**config.mk**
```make
export PLATFORM = asap7
export DESIGN_NAME = rr_mux_2x1
export DESIGN_NICKNAME = d
export VERILOG_FILES = /design/src/rtl/rr_mux_2x1.sv
export SDC_FILE = /design/constraint.sdc
export NUM_CORES = 1
export LEC_CHECK = 0
export ABC_AREA = 1
export CAP_MARGIN = 20
export CORE_MARGIN = 1.5
export CORE_UTILIZATION = 54
export CORNER = WC
export CTS_CLUSTER_DIAMETER = 25
export DETAILED_ROUTE_END_ITERATION = 16
export DONT_BUFFER_PORTS = 1
export GPL_ROUTABILITY_DRIVEN = 0
export PLACE_DENSITY = 0.74
export SYNTH_ARGS = -nofsm -noshare
export SYNTH_HDL_FRONTEND = slang
export SYNTH_SLANG_ARGS = --single-unit
```
**constraint.sdc**
```tcl
# times in ps, capacitances in fF
create_clock -name clk -period 335 [get_ports clk]
set_clock_uncertainty 20 [all_clocks]
set_input_delay 16.75 -clock clk [delete_from_list [all_inputs] [get_ports clk]]
set_output_delay 16.75 -clock clk [all_outputs]
set_load 3 [all_outputs]
```
**src/rtl/rr_mux_2x1.sv**
```systemverilog
// Two-channel round-robin valid/ready stream multiplexer with a single
// registered output slot that can drain and refill in the same cycle.
module rr_mux_2x1 #(
   parameter int unsigned WIDTH = 8
) (
   input  logic             clk,
   input  logic             rst_n,
   input  logic [WIDTH-1:0] in0_data,
   input  logic             in0_valid,
   output logic             in0_ready,
   input  logic [WIDTH-1:0] in1_data,
   input  logic             in1_valid,
   output logic             in1_ready,
   output logic [WIDTH-1:0] out_data,
   output logic             out_valid,
   input  logic             out_ready,
   output logic             out_sel
);

   typedef enum logic [1:0] {
      GNT_NONE = 2'b00,
      GNT_CH0  = 2'b01,
      GNT_CH1  = 2'b10
   } grant_e;

   logic [WIDTH-1:0] out_data_q, out_data_d;
   logic             out_valid_q, out_valid_d;
   logic             out_sel_q, out_sel_d;
   logic             last_q, last_d;

   logic             load;
   grant_e           grant;

   assign load = !out_valid_q || out_ready;

   // Ties go to the channel that did not win the previous accepted transfer.
   always_comb begin
      grant = GNT_NONE;
      if (in0_valid && in1_valid) begin
         grant = last_q ? GNT_CH0 : GNT_CH1;
      end else if (in0_valid) begin
         grant = GNT_CH0;
      end else if (in1_valid) begin
         grant = GNT_CH1;
      end
   end

   // Readies are masked by rst_n so nothing is handshaken while held in reset.
   always_comb begin
      in0_ready = 1'b0;
      in1_ready = 1'b0;
      if (rst_n && load) begin
         in0_ready = (grant == GNT_CH0) && in0_valid;
         in1_ready = (grant == GNT_CH1) && in1_valid;
      end
   end

   always_comb begin
      out_data_d  = out_data_q;
      out_valid_d = out_valid_q;
      out_sel_d   = out_sel_q;
      last_d      = last_q;
      if (load) begin
         case (grant)
            GNT_CH0: begin
               out_data_d  = in0_data;
               out_sel_d   = 1'b0;
               out_valid_d = 1'b1;
               last_d      = 1'b0;
            end
            GNT_CH1: begin
               out_data_d  = in1_data;
               out_sel_d   = 1'b1;
               out_valid_d = 1'b1;
               last_d      = 1'b1;
            end
            default: begin
               out_valid_d = 1'b0;
            end
         endcase
      end
   end

   always_ff @(posedge clk or negedge rst_n) begin
      if (!rst_n) begin
         out_data_q  <= '0;
         out_valid_q <= 1'b0;
         out_sel_q   <= 1'b0;
         last_q      <= 1'b1;
      end else begin
         out_data_q  <= out_data_d;
         out_valid_q <= out_valid_d;
         out_sel_q   <= out_sel_d;
         last_q      <= last_d;
      end
   end

   assign out_data  = out_data_q;
   assign out_valid = out_valid_q;
   assign out_sel   = out_sel_q;

endmodule
```
**asap7_excerpts/config.mk**
```make
# Excerpt of asap7/config.mk
# The design's config.mk overrides what is set with ?=.
export DONT_USE_CELLS          = *x1p*_ASAP7* *xp*_ASAP7*
export DONT_USE_CELLS          += SDF* ICG*
export IO_PLACER_H             ?= M4
export IO_PLACER_V             ?= M5
export PLACE_DENSITY ?= 0.60
export MIN_ROUTING_LAYER       ?= M2
export MIN_CLK_ROUTING_LAYER   ?= M4
export MAX_ROUTING_LAYER       ?= M7
```
**asap7_excerpts/tech.lef**
```lef
# Excerpt of asap7/lef/asap7_tech_1x_201209.lef
LAYER M1
  TYPE ROUTING ;
  DIRECTION VERTICAL ;
  PITCH 0.036 ;
  WIDTH 0.018 ;
END M1
LAYER M2
  TYPE ROUTING ;
  DIRECTION HORIZONTAL ;
  WIDTH 0.018 ;
  PITCH 0.045 0.036 ;
END M2
LAYER M3
  TYPE ROUTING ;
  DIRECTION VERTICAL ;
  PITCH 0.036 ;
  WIDTH 0.018 ;
END M3
LAYER M4
  TYPE ROUTING ;
  DIRECTION HORIZONTAL ;
  PITCH 0.048 ;
  WIDTH 0.024 ;
END M4
LAYER M5
  TYPE ROUTING ;
  DIRECTION VERTICAL ;
  PITCH 0.048 ;
  WIDTH 0.024 ;
END M5
LAYER M6
  TYPE ROUTING ;
  DIRECTION HORIZONTAL ;
  PITCH 0.064 ;
  WIDTH 0.032 ;
END M6
LAYER M7
  TYPE ROUTING ;
  DIRECTION VERTICAL ;
  PITCH 0.064 ;
  WIDTH 0.032 ;
  TYPE ROUTING ;
  DIRECTION VERTICAL ;
END M7
# Excerpt of asap7/lef/asap7sc7p5t_28_R_1x_220121a.lef
SITE asap7sc7p5t
  CLASS CORE ;
  SIZE 0.054 BY 0.270 ;
END asap7sc7p5t
```
**asap7_excerpts/setRC.tcl**
```tcl
# Excerpt of asap7/setRC.tcl
# Resistance in kohm and capacitance in fF, per um of wire. Final timing uses extracted values instead.
set_layer_rc -layer M2 -resistance 4.62311E-02 -capacitance 1.84542E-01
set_layer_rc -layer M3 -resistance 3.63251E-02 -capacitance 1.53955E-01
set_layer_rc -layer M4 -resistance 2.03083E-02 -capacitance 1.89434E-01
set_layer_rc -layer M5 -resistance 1.93005E-02 -capacitance 1.71593E-01
set_layer_rc -layer M6 -resistance 1.18619E-02 -capacitance 1.76146E-01
set_layer_rc -layer M7 -resistance 1.25311E-02 -capacitance 1.47030E-01
set_wire_rc -signal -resistance 3.23151E-02 -capacitance 1.73323E-01
set_wire_rc -clock -resistance 5.13971E-02 -capacitance 1.44549E-01
```
**asap7_excerpts/cells.lib**
```liberty
/* An excerpt, not the whole library; the values are those that the flow read. It holds, for a
   selection of cell families, the type with the most total area after synthesis of the first run.
   Some cells of the worst setup path after synthesis of the first run are included. Delay tables
   are given for some arcs of that path. Where several tables fit an arc's edges, the slowest sets
   its delay; tables that set no delay on this path are left out. Units and nominal conditions, the
   same in each file, are given once. Everything else is left out. */
/* asap7/lib/NLDM/asap7sc7p5t_OA_RVT_SS_nldm_211120.lib.gz */
library (asap7sc7p5t_OA_RVT_SS_nldm_211120) {
  delay_model : table_lookup;
  capacitive_load_unit (1,ff);
  leakage_power_unit : "1pW";
  time_unit : "1ps";
  voltage_unit : "1V";
  nom_temperature : 100;
  nom_voltage : 0.63;
  operating_conditions (PVT_0P63V_100C) {
    process : 1;
    temperature : 100;
    voltage : 0.63;
  }
  lu_table_template (delay_template_7x7_x1) {
    variable_1 : input_net_transition;
    variable_2 : total_output_net_capacitance;
  }
  cell (OAI21x1_ASAP7_75t_R) {
    area : 0.11664;
    leakage_power () {
      value : 1909.21;
    }
    pin (Y) {
      direction : output;
      function : "(!A1 * !A2) + (!B)";
      max_capacitance : 46.08;
      timing () {
        related_pin : "B";
        timing_sense : negative_unate;
        timing_type : combinational;
        when : "(!A1 * A2)";
        cell_fall (delay_template_7x7_x1) {
          index_1 ("5, 10, 20, 40, 80, 160, 320");
          index_2 ("0.72, 1.44, 2.88, 5.76, 11.52, 23.04, 46.08");
          values ( \
            "11.4153, 14.6976, 21.1678, 33.7366, 58.9104, 109.034, 209.31", \
            "12.956, 16.2643, 22.6897, 35.372, 60.4675, 110.628, 210.918", \
            "16.2831, 19.6217, 26.0018, 38.6751, 63.8983, 114.026, 214.193", \
            "21.2404, 25.5968, 32.918, 45.6785, 70.674, 120.624, 220.797", \
            "27.8851, 33.9448, 43.7124, 59.3138, 84.8061, 134.846, 234.697", \
            "37.1255, 45.199, 58.4517, 79.5789, 112.051, 162.29, 262.003", \
            "50.0386, 60.8046, 78.3693, 106.97, 150.131, 216.462, 319.775" \
          );
        }
      }
    }
    pin (A1) {
      direction : input;
      capacitance : 1.02824;
    }
    pin (A2) {
      direction : input;
      capacitance : 0.874367;
    }
    pin (B) {
      direction : input;
      capacitance : 1.16756;
    }
  }
}
/* asap7/lib/NLDM/asap7sc7p5t_SEQ_RVT_SS_nldm_220123.lib */
library (asap7sc7p5t_SEQ_RVT_SS_nldm_220123) {
  lu_table_template (delay_template_7x7) {
    variable_1 : input_net_transition;
    variable_2 : total_output_net_capacitance;
  }
  cell (DFFASRHQNx1_ASAP7_75t_R) {
    area : 0.37908;
    leakage_power () {
      value : 4004.39;
    }
    pin (QN) {
      direction : output;
      function : "IQN";
      max_capacitance : 46.08;
      timing () {
        related_pin : "CLK";
        timing_sense : non_unate;
        timing_type : rising_edge;
        cell_rise (delay_template_7x7) {
          index_1 ("5, 10, 20, 40, 80, 160, 320");
          index_2 ("0.72, 1.44, 2.88, 5.76, 11.52, 23.04, 46.08");
          values ( \
            "75.4111, 83.5419, 97.0244, 119.339, 158.132, 232.379, 380.235", \
            "77.2531, 85.3986, 98.8772, 121.191, 159.987, 234.236, 382.081", \
            "80.9714, 89.1247, 102.605, 124.919, 163.711, 237.961, 385.814", \
            "87.9139, 96.0466, 109.524, 131.846, 170.7, 245.036, 392.446", \
            "98.813, 106.946, 120.426, 142.748, 181.592, 255.913, 403.476", \
            "114.235, 122.371, 135.837, 158.144, 196.988, 271.286, 418.959", \
            "135.732, 143.872, 157.338, 179.663, 218.5, 292.651, 440.443" \
          );
        }
      }
    }
    pin (CLK) {
      direction : input;
      capacitance : 0.433982;
    }
    pin (D) {
      direction : input;
      capacitance : 0.527811;
    }
    pin (RESETN) {
      direction : input;
      capacitance : 0.704025;
    }
    pin (SETN) {
      direction : input;
      capacitance : 1.02641;
    }
    ff (IQN,IQNN) {
      clear : "!SETN";
      clocked_on : "CLK";
      next_state : "!D";
      preset : "!RESETN";
    }
  }
}
/* asap7/lib/NLDM/asap7sc7p5t_SIMPLE_RVT_SS_nldm_211120.lib.gz */
library (asap7sc7p5t_SIMPLE_RVT_SS_nldm_211120) {
  lu_table_template (delay_template_7x7_x1) {
    variable_1 : input_net_transition;
    variable_2 : total_output_net_capacitance;
  }
  cell (NOR2x1_ASAP7_75t_R) {
    area : 0.08748;
    leakage_power () {
      value : 1352.53;
    }
    pin (Y) {
      direction : output;
      function : "(!A * !B)";
      max_capacitance : 46.08;
    }
    pin (A) {
      direction : input;
      capacitance : 0.940205;
    }
    pin (B) {
      direction : input;
      capacitance : 0.955654;
    }
  }
  cell (NOR2x2_ASAP7_75t_R) {
    area : 0.1458;
    pin (Y) {
      direction : output;
      function : "(!A * !B)";
      max_capacitance : 92.16;
      timing () {
        related_pin : "A";
        timing_sense : negative_unate;
        timing_type : combinational;
        cell_rise (delay_template_7x7_x1) {
          index_1 ("5, 10, 20, 40, 80, 160, 320");
          index_2 ("1.44, 2.88, 5.76, 11.52, 23.04, 46.08, 92.16");
          values ( \
            "13.8125, 18.4854, 27.7118, 46.0652, 82.7223, 156.005, 302.514", \
            "15.4182, 20.1236, 29.3845, 47.7705, 84.4454, 157.737, 304.25", \
            "18.1916, 22.9273, 32.2233, 50.6176, 87.362, 160.612, 307.13", \
            "21.93, 27.5243, 37.4009, 55.7783, 92.4394, 165.945, 312.416", \
            "26.4577, 33.5723, 45.5612, 66.0357, 102.86, 176.222, 322.419", \
            "30.943, 40.4362, 55.9576, 81.1861, 122.579, 196.079, 342.571", \
            "34.2007, 47.1207, 68.312, 101.041, 152.147, 235.836, 381.872" \
          );
        }
      }
    }
    pin (A) {
      direction : input;
      capacitance : 1.81013;
    }
    pin (B) {
      direction : input;
      capacitance : 1.92722;
    }
  }
}
```
[Use of the excerpt's cells after synthesis of the first run]
Instances and area
  DFFASRHQNx1: count 11, area of all instances 4.170 µm²
  OAI21x1: count 27, area of all instances 3.149 µm²
  NOR2x1: count 8, area of all instances 0.700 µm²
  NOR2x2: count 3, area of all instances 0.437 µm²
  other types (11): count 20, area of all instances 1.327 µm²
  total: count 69, area of all instances 9.783 µm²

[Slew, load and delay along the worst setup path after synthesis of the first run]
No wires, ideal clock.
Launch
  kind: register to register
  launch clock arrival: 0.0 ps
Arc by arc
  DFFASRHQNx1: arc CLK -> QN, edges rise -> rise, input slew 0.0 ps, output load 2.85 fF, cell delay 94.8 ps, arrival at the output 94.8 ps
  NOR2x2: arc A -> Y, edges rise -> fall, input slew 61.7 ps, output load 10.51 fF, cell delay 55.6 ps, arrival at the output 150.5 ps
  NOR2x2: arc A -> Y, edges fall -> rise, input slew 67.2 ps, output load 2.38 fF, cell delay 29.3 ps, arrival at the output 179.8 ps
  BUFx3: arc A -> Y, edges rise -> rise, input slew 34.4 ps, output load 11.08 fF, cell delay 54.1 ps, arrival at the output 233.9 ps
  OAI21x1: arc B -> Y, edges rise -> fall, input slew 58.3 ps, output load 0.87 fF, cell delay 25.4 ps, arrival at the output 259.2 ps
  OAI21x1: arc A2 -> Y, edges fall -> rise, input slew 37.9 ps, output load 0.53 fF, cell delay 21.2 ps, arrival at the output 280.4 ps
At the end point
  data arrival time: 280.4 ps
  required time: 277.6 ps
  setup slack: -2.8 ps

==> flow_summary.ini, run 1 <==
[timing]
fin_ws_ps = 4.67
fin_tns_setup_ps = 0
slew_headroom_pct = 73.1
timing.fmax_ghz = 3.03
fin_crit_sh_pct = 98.6
hold_viol = 0
tightestPinTransition_ps = 86.0
min_period_ps = 330
finalMaxSlewViolations = 0
setup_violations = 0

[cells_and_area]
final_nets = 172
area_growth_syn_to_layout_pct = 67.4
drive_gt1_share_pct = 53.3
n_fill_cell = 32
multi_input_area_um2 = 4.88
final_core_util_pct = 96.0
final-seq-area_um2 = 4.17
final_cells = 180
n_antenna_cell = 0
most-common-layout-cells = BUFx2, OAI21x1, DFFASRHQNx1, TIEHIx1, INVx1
mostFrequentLayoutCell = BUFx2

[routing]
drt_pre_antenna_iters = 3
drt-total-wl_um = 342
post_drt_wl_per_cell_um = 1.90
via_per_inst = 5.83
drtIter0Drc = 38
drc = 0
vias = 1049
antenna_left = 0

[critical_path]
start_kind = register
critical_path_class = reg2out
arrival_ps = 294
crit_fanout = 2
end_kind = output pin
critical_path_required_ps = 298

[cts]
clockBufferDepth = 2
clockRootBuffer = BUFx2
cts-buffers-inserted = 3
h-tree-depth = 1
clk_pin_slew_ps = 36
cts_tree = built
clock_sinks = 11
clk_latency_ps = 60

[global_route]
grt_pass1_vias = 967
gr-total-overflow = 0
grt_max_degree = 12
track_usage_pct = 6.96
grt_pass1_wl_um = 447

[synthesis]
synth_area_um2 = 9.78
yosys.area.top_type = DFFASRHQNx1
seq_area_frac_synth_pct = 42.6
ys_ff_latch = 11
postSynthCellCount = 69
synth.area.top_cells = DFFASRHQNx1, OAI21x1, NOR2x1, INVx1, NOR2x2
synth_warnings = 1
synth.distinct_cells = 15
postSynthAreaPerCell_um2 = 0.142
yosysTopAreaCellShare_pct = 42.6

[place]
io_buffer_count = 0
dp.cells = 112
place_hpwl_um = 162
dp_slack_ps = 29.4

[run_status]
status = complete, no violations

[power]
power_uw = 95.9
leakage_uw = 0.155
power.density_nw_per_um2 = 5850
peakVddDrop_mv = 2.99

[floorplanning]
start_util_pct = 57.3
core_um2 = 17.1
fp.dieW_um = 7.26
die-area_um2 = 52.6
rows = 15
io_pins = 33
die-height_um = 7.26

[hold_path]
min_path_type = in2async

[flow_run]
drv_cap = 0
-- per-stage QoR --
stage	cell area (um^2)	hold slack (ps)
after global placement	11.3	-44.6
after detailed placement	11.3	-44.4
after CTS	15.6	3.65
after floorplan	10.2	-46.1
after global routing	16.4	9.16
final	16.4	9.02
-- power by group --
group	internal [uW]	switching (uW)
Sequential	31.1	2.04
Combinational	17.1	25.2
Clock	9.41	10.8
-- registers in the layout (all words and copies together), names as in the netlist --
| register | cells |
|---|---|
| out_valid | 1 |
| out_data | 8 |
| last_q | 1 |
| out_sel | 1 |
-- cell type report --
type                       count  area share [%]
timing repair buffer          68            31.0
multi-input combinational     44            29.8
sequential                    11            25.5
tap                           30            5.34
inverter                      12            3.65
tie                           11            2.94
clock buffer                   4            1.78
-- worst max-delay path, cell delays in order (launching register included) --
cell,delay (ps)
DFFASRHQNx1,106
BUFx2,47
NAND2x1,21
AND3x1,58
-- cell usage after synthesis --
cell and number:
OAI21x1 27, DFFASRHQNx1 11, INVx1 10, NOR2x1 8, NOR2x2 3, AND2x2 1
AND3x1 1, BUFx3 1, INVx2 1, INVx5 1, NAND2x1 1, NAND2x2 1
OA21x2 1, OR3x1 1, TIEHIx1 1
-- cell families (layout without fill, tap and decap cells) --
| family | count (synthesis) | after routing | synth area share [%] |
|---|---|---|---|
| AOI/OAI and AO/OA | 28 | 28 | 33.2 |
| buffers and inverters | 13 | 84 | 7.00 |
| DFF | 11 | 11 | 42.6 |
| other | 1 | 11 | 0.447 |
| and+or+nand+nor | 16 | 16 | 16.7 |
-- per-layer routing --
layer	part of all wire, %	up-vias	wire [um]	track usage, %
M6	0	0	0	0
M3	49	123	166	13.7
M4	18	21	62	3.41
M5	6.7	0	23	4.04
M1	-	373	-	-
M7	0	-	0	0
M2	26	532	89	13.1
-- worst paths after layout --
check,cells past startpoint,endpoint,slack [ps],from
setup reg to reg,5,out_data[6],6,last_q
min in group clk,5,out_data[2],15,in0_data[2]
max in group asynchronous,4,last_q,232,rst_n
setup / recovery,3,in0_ready,5,last_q
hold / removal,4,out_sel,9,rst_n
hold reg to reg,1,out_sel,70,out_sel
-- what timing repair did --
action	CTS	global route
setup buffers	0	9
hold buffers	55	0
resized for setup	0	1
setup endpoints to repair	0	4
endpoints found under the hold margin	22	0
(Power assumes the default switching activity.)
==> inputs of run 2 (changes only) <==
--- a/config.mk
+++ b/config.mk
@@ -17,2 +17,3 @@
 export PLACE_DENSITY = 0.74
+export SLEW_MARGIN = 15
 export SYNTH_ARGS = -nofsm -noshare
==> constraint.sdc (replaced) <==
# times in ps, capacitances in fF
create_clock -name clk -period 335 [get_ports clk]
set_clock_uncertainty 20 [all_clocks]
set_input_delay 50.25 -clock clk [delete_from_list [all_inputs] [get_ports clk]]
set_output_delay 50.25 -clock clk [all_outputs]
set_load 3 [all_outputs]
==> run 2 against run 1 <==
First-iteration DRC count down 87%. Non-clock buffer count shrank 26. Global-route usage decreased by 1.4 points. Setup slack lost 1.2 ps. Total power shrank 9.9%. Sequential share of layout area increased by 3.1 points. Clock-buffer cell count did not move. Flip-flop and latch count stayed put. Combinational power shrank 19%. Highest routed layer unchanged.
==> flow_summary.ini, run 2 (synthesized netlist as in run 1, its figures left out) <==
[run_status]
status = complete, no violations

[cts]
clk_pin_slew_ps = 31
clockRootBuffer = BUFx2
clk_latency_ps = 58
cts_tree = built
clock_sinks = 11
cts-buffers-inserted = 3
clockBufferDepth = 2
h-tree-depth = 1

[critical_path]
critical_path_required_ps = 265
slowest_delay_ps = 101
cp_top_family = flip-flops
slowest_stage = DFFASRHQNx1
crit_fanout = 2
arrival_ps = 261
end_kind = output pin
start_kind = register
crit_chain = BUFx3 -> NAND2x1 -> AND3x4
critical_path_class = reg2out
critPathBufInv = 1

[power]
power.density_nw_per_um2 = 5920
peakVddDrop_mv = 2.26
leakage_uw = 0.130

[timing]
min_period_ps = 332
fin_ws_ps = 3.46
hold_viol = 0
timing.fmax_ghz = 3.02
finalMaxSlewViolations = 0
tightestPinTransition_ps = 116
fin_crit_sh_pct = 99.0
rsz0062_at_grt = yes
slew_headroom_pct = 63.6
setup_violations = 0

[global_route]
use_m4_pct = 4.22
track_usage_pct = 5.57
grt_max_degree = 12
top_usage_layer = M2
grt_pass1_vias = 806
gr-total-overflow = 0
grt_pass1_wl_um = 352
m2_usage_pct = 10.2
use_m3_pct = 9.94

[flow_run]
drv_cap = 0

[floorplanning]
rows = 15
die-height_um = 7.26
start_util_pct = 57.3
fp.dieW_um = 7.26
io_pins = 33
core_um2 = 17.1
die-area_um2 = 52.6

[routing]
post_drt_wl_per_cell_um = 1.43
drc = 0
antenna_left = 0
vias = 820
drtIter0Drc = 5
via_per_inst = 5.32
drt-total-wl_um = 220
drt_pre_antenna_iters = 2

[cells_and_area]
final_nets = 146
n_antenna_cell = 0
final_core_util_pct = 85.5
largest_reg_flops = 8
drive_gt1_share_pct = 44.4
mostFrequentLayoutCell = BUFx2
area_growth_syn_to_layout_pct = 49.0
most-common-layout-cells = BUFx2, OAI21x1, DFFASRHQNx1, TIEHIx1, INVx1

[hold_path]
min_path_type = in2reg

[place]
io_buffer_count = 0
dp_slack_ps = 29.4
place_hpwl_um = 155
[run 2: layout make-up]
| class | instances | area, um^2 |
|---|---|---|
| fill | 73 | 2.48 |
| clock buffer | 4 | 0.292 |
| multi-input combinational | 44 | 5.06 |
| timing repair buffer | 42 | 3.11 |
| tap | 30 | 0.875 |
| sequential | 11 | 4.17 |
| tie | 11 | 0.481 |
| inverter | 12 | 0.598 |
[run 2: worst paths after layout]
path,from,to,slack (ps),cells after the start
max reg2reg,out_valid,out_data[0],18,5
min in group asynchronous,rst_n,last_q,17,4
max in group asynchronous,rst_n,out_data[0],200,5
min,in1_data[3],out_data[3],3,3
max,last_q,in0_ready,3,3
min reg2reg,out_sel,out_sel,66,1
[run 2: worst min-delay path, cell delays in order]
cell and delay [ps]:
BUFx2 24, OAI21x1 18, OAI21x1 15
[run 2: per-layer routing]
layer | wire (um) | vias to the layer above
M3 | 93 | 67
M5 | 20 | 0
M1 | - | 321
M2 | 68 | 413
M4 | 38 | 19
M7 | 0 | -
M6 | 0 | 0
[run 2: where the power goes]
group	switching, uW	internal, uW	leakage (uW)	total (uW)
Sequential	1.71	31.1	0.0267	32.9
Combinational	21.6	12.7	0.0996	34.4
Clock	9.67	9.40	0.00377	19.1
Total	33.0	53.2	0.130	86.4
[run 2: metrics by stage]
stage / area, um^2 / cells / TNS (ps) / total power [uW] / hold slack, ps
6_report: 14.6 / 154 / 0 / 86.4 / 3.46
5_1_grt: 14.6 / 154 / -3.26 / 89.6 / 2.00
4_1_cts: 14.1 / 148 / -4.22 / 85.9 / 0.321
3_5_place_dp: 11.3 / 111 / 0 / 60.2 / -10.8
3_3_place_gp: 11.3 / 111 / 0 / 59.9 / -11.1
2_1_floorplan: 10.3 / 79 / -14.6 / 57.4 / -12.6
[run 2: what timing repair did]
item,in CTS,in global routing
hold buffers,32,4
setup endpoints to repair,2,2
setup buffers,1,2
gates cloned,0,0
gates resized for setup,3,1
pin swaps,0,2
hold endpoints to repair,20,4
==> inputs of run 3 (changes only) <==
--- a/constraint.sdc
+++ b/constraint.sdc
@@ -5,2 +5,2 @@
 set_output_delay 50.25 -clock clk [all_outputs]
-set_load 3 [all_outputs]
+set_load 1 [all_outputs]
==> run 3 against run 2 <==
Worst hold slack got worse by 2.8 ps. Wire length increased by 8.6%. Final area decreased by 3.0%. Sequential power about the same. Total power decreased by 3.9%. Global-route usage increased by 0.37 points. Critical path depth decreased by 1.
==> flow_summary.ini, run 3 (synthesized netlist as in run 1, its figures left out) <==
[hold_path]
min-delay-start = in1_data[7]
min_path_type = in2reg
min_delay_path_depth = 3

[routing]
drc = 0
m3_length_um = 118
drt_pre_antenna_iters = 4
drt-total-wl_um = 239
vias = 811
via_per_inst = 5.41
route.m4.wl_um = 28
m2_length_um = 74
drtIter0Drc = 37
antenna_left = 0
post_drt_wl_per_cell_um = 1.59

[power]
switchingPower_uw = 30.5
p_seq_share_pct = 39.8
p_clk_share_pct = 24.0
p_int_uw = 52.4
power.density_nw_per_um2 = 5870
peakVddDrop_mv = 1.83
leakage_uw = 0.122
power_uw = 83.0
combPwrFrac_pct = 36.2
p_sw_share_pct = 36.7

[critical_path]
critical_path_class = reg2out
critPathLaunch = out_valid
arrival_ps = 260
start_kind = register
critical_path_required_ps = 265
r2r_cells = 5
end_kind = output pin
timing.rr.start = last_q
crit_fanout = 3

[timing]
fin_ws_ps = 4.90
fin_crit_sh_pct = 98.5
timing.fmax_ghz = 3.03
hold_viol = 0
setup_violations = 0
finalMaxSlewViolations = 0
slew_headroom_pct = 63.1
fin_tns_setup_ps = 0
tightestPinTransition_ps = 118
rsz0062_at_grt = yes
min_period_ps = 330

[place]
place_hpwl_um = 167
placed_area_um2 = 11.3
io_buffer_count = 0
dp_slack_ps = 27.0

[global_route]
grt_max_degree = 12
grt_pass1_wl_um = 373
grt_pass1_vias = 812
gr-total-overflow = 0
track_usage_pct = 5.94

[cells_and_area]
final_nets = 142
drive_gt1_share_pct = 41.7
multi_input_area_um2 = 4.94
final-seq-area_um2 = 4.17
n_antenna_cell = 0
final_core_util_pct = 82.9
most-common-layout-cells = BUFx2, OAI21x1, DFFASRHQNx1, TIEHIx1, INVx1
n_fill_cell = 75
area_growth_syn_to_layout_pct = 44.6
stdcell_area_um2 = 14.1
largest_reg_flops = 8
mostFrequentLayoutCell = BUFx2

[cts]
clk_latency_ps = 60
clockRootBuffer = BUFx2
cts_tree = built
cts-buffers-inserted = 3
clk_pin_slew_ps = 35
clockBufferDepth = 2
clock_sinks = 11
h-tree-depth = 1

[floorplanning]
die-area_um2 = 52.6
fp.dieW_um = 7.26
core_um2 = 17.1
start_util_pct = 57.3
rows = 15
io_pins = 33
die-height_um = 7.26

[run_status]
status = complete, no violations

[flow_run]
drv_cap = 0
## run 3: per-stage QoR
stage               instances  hold WS (ps)
CTS                       146         0.243
global route              150         0.434
finish                    150         0.710
floorplan                  79         -12.6
global placement          111         -11.1
detailed placement        111         -11.1
## run 3: worst max-delay path: stages, from the launching register on
cell and delay (ps):
DFFASRHQNx1 116, OA21x2 53, AND2x4 30
## run 3: final timing paths
| kind | end | slack [ps] |
|---|---|---|
| max | in1_ready | 5 |
| min in group asynchronous | out_data[7] | 15 |
| max reg2reg | out_data[5] | 16 |
| max in group asynchronous | last_q | 230 |
| min reg2reg | out_sel | 66 |
| min | out_data[7] | 0.7 |
## run 3: cell type report
type,count,share of cell area (%)
inverter,12,4.23
tap,30,6.19
clock buffer,4,2.06
tie,11,3.40
timing repair buffer,38,19.7
multi-input combinational,44,34.9
sequential,11,29.5
## run 3: what timing repair did
| item | 4_1_cts | 5_1_grt |
|---|---|---|
| setup buffers | 1 | 2 |
| resized for setup | 1 | 0 |
| hold endpoints to repair | 20 | 2 |
| hold buffers | 30 | 2 |
| pin swaps | 1 | 4 |
| setup endpoints to repair | 2 | 1 |
## run 3: per-layer routing
metal  global-route usage [%]  share of wire (%)
M6                          0                  0
M4                       2.84                 12
M2                       10.9                 31
M5                       3.30                7.5
M7                          0                  0
M3                       12.1                 49
## run 3: power by group through the flow
| stage | registers [uW] | clock network [uW] | logic [uW] |
|---|---|---|---|
| floorplan | 33.6 | 0 | 20.1 |
| global placement | 33.5 | 0 | 22.7 |
| detailed placement | 33.6 | 0 | 23.1 |
| CTS | 33.0 | 20.1 | 29.2 |
| global route | 33.2 | 20.9 | 31.8 |
| finish | 33.0 | 20.0 | 30.0 |
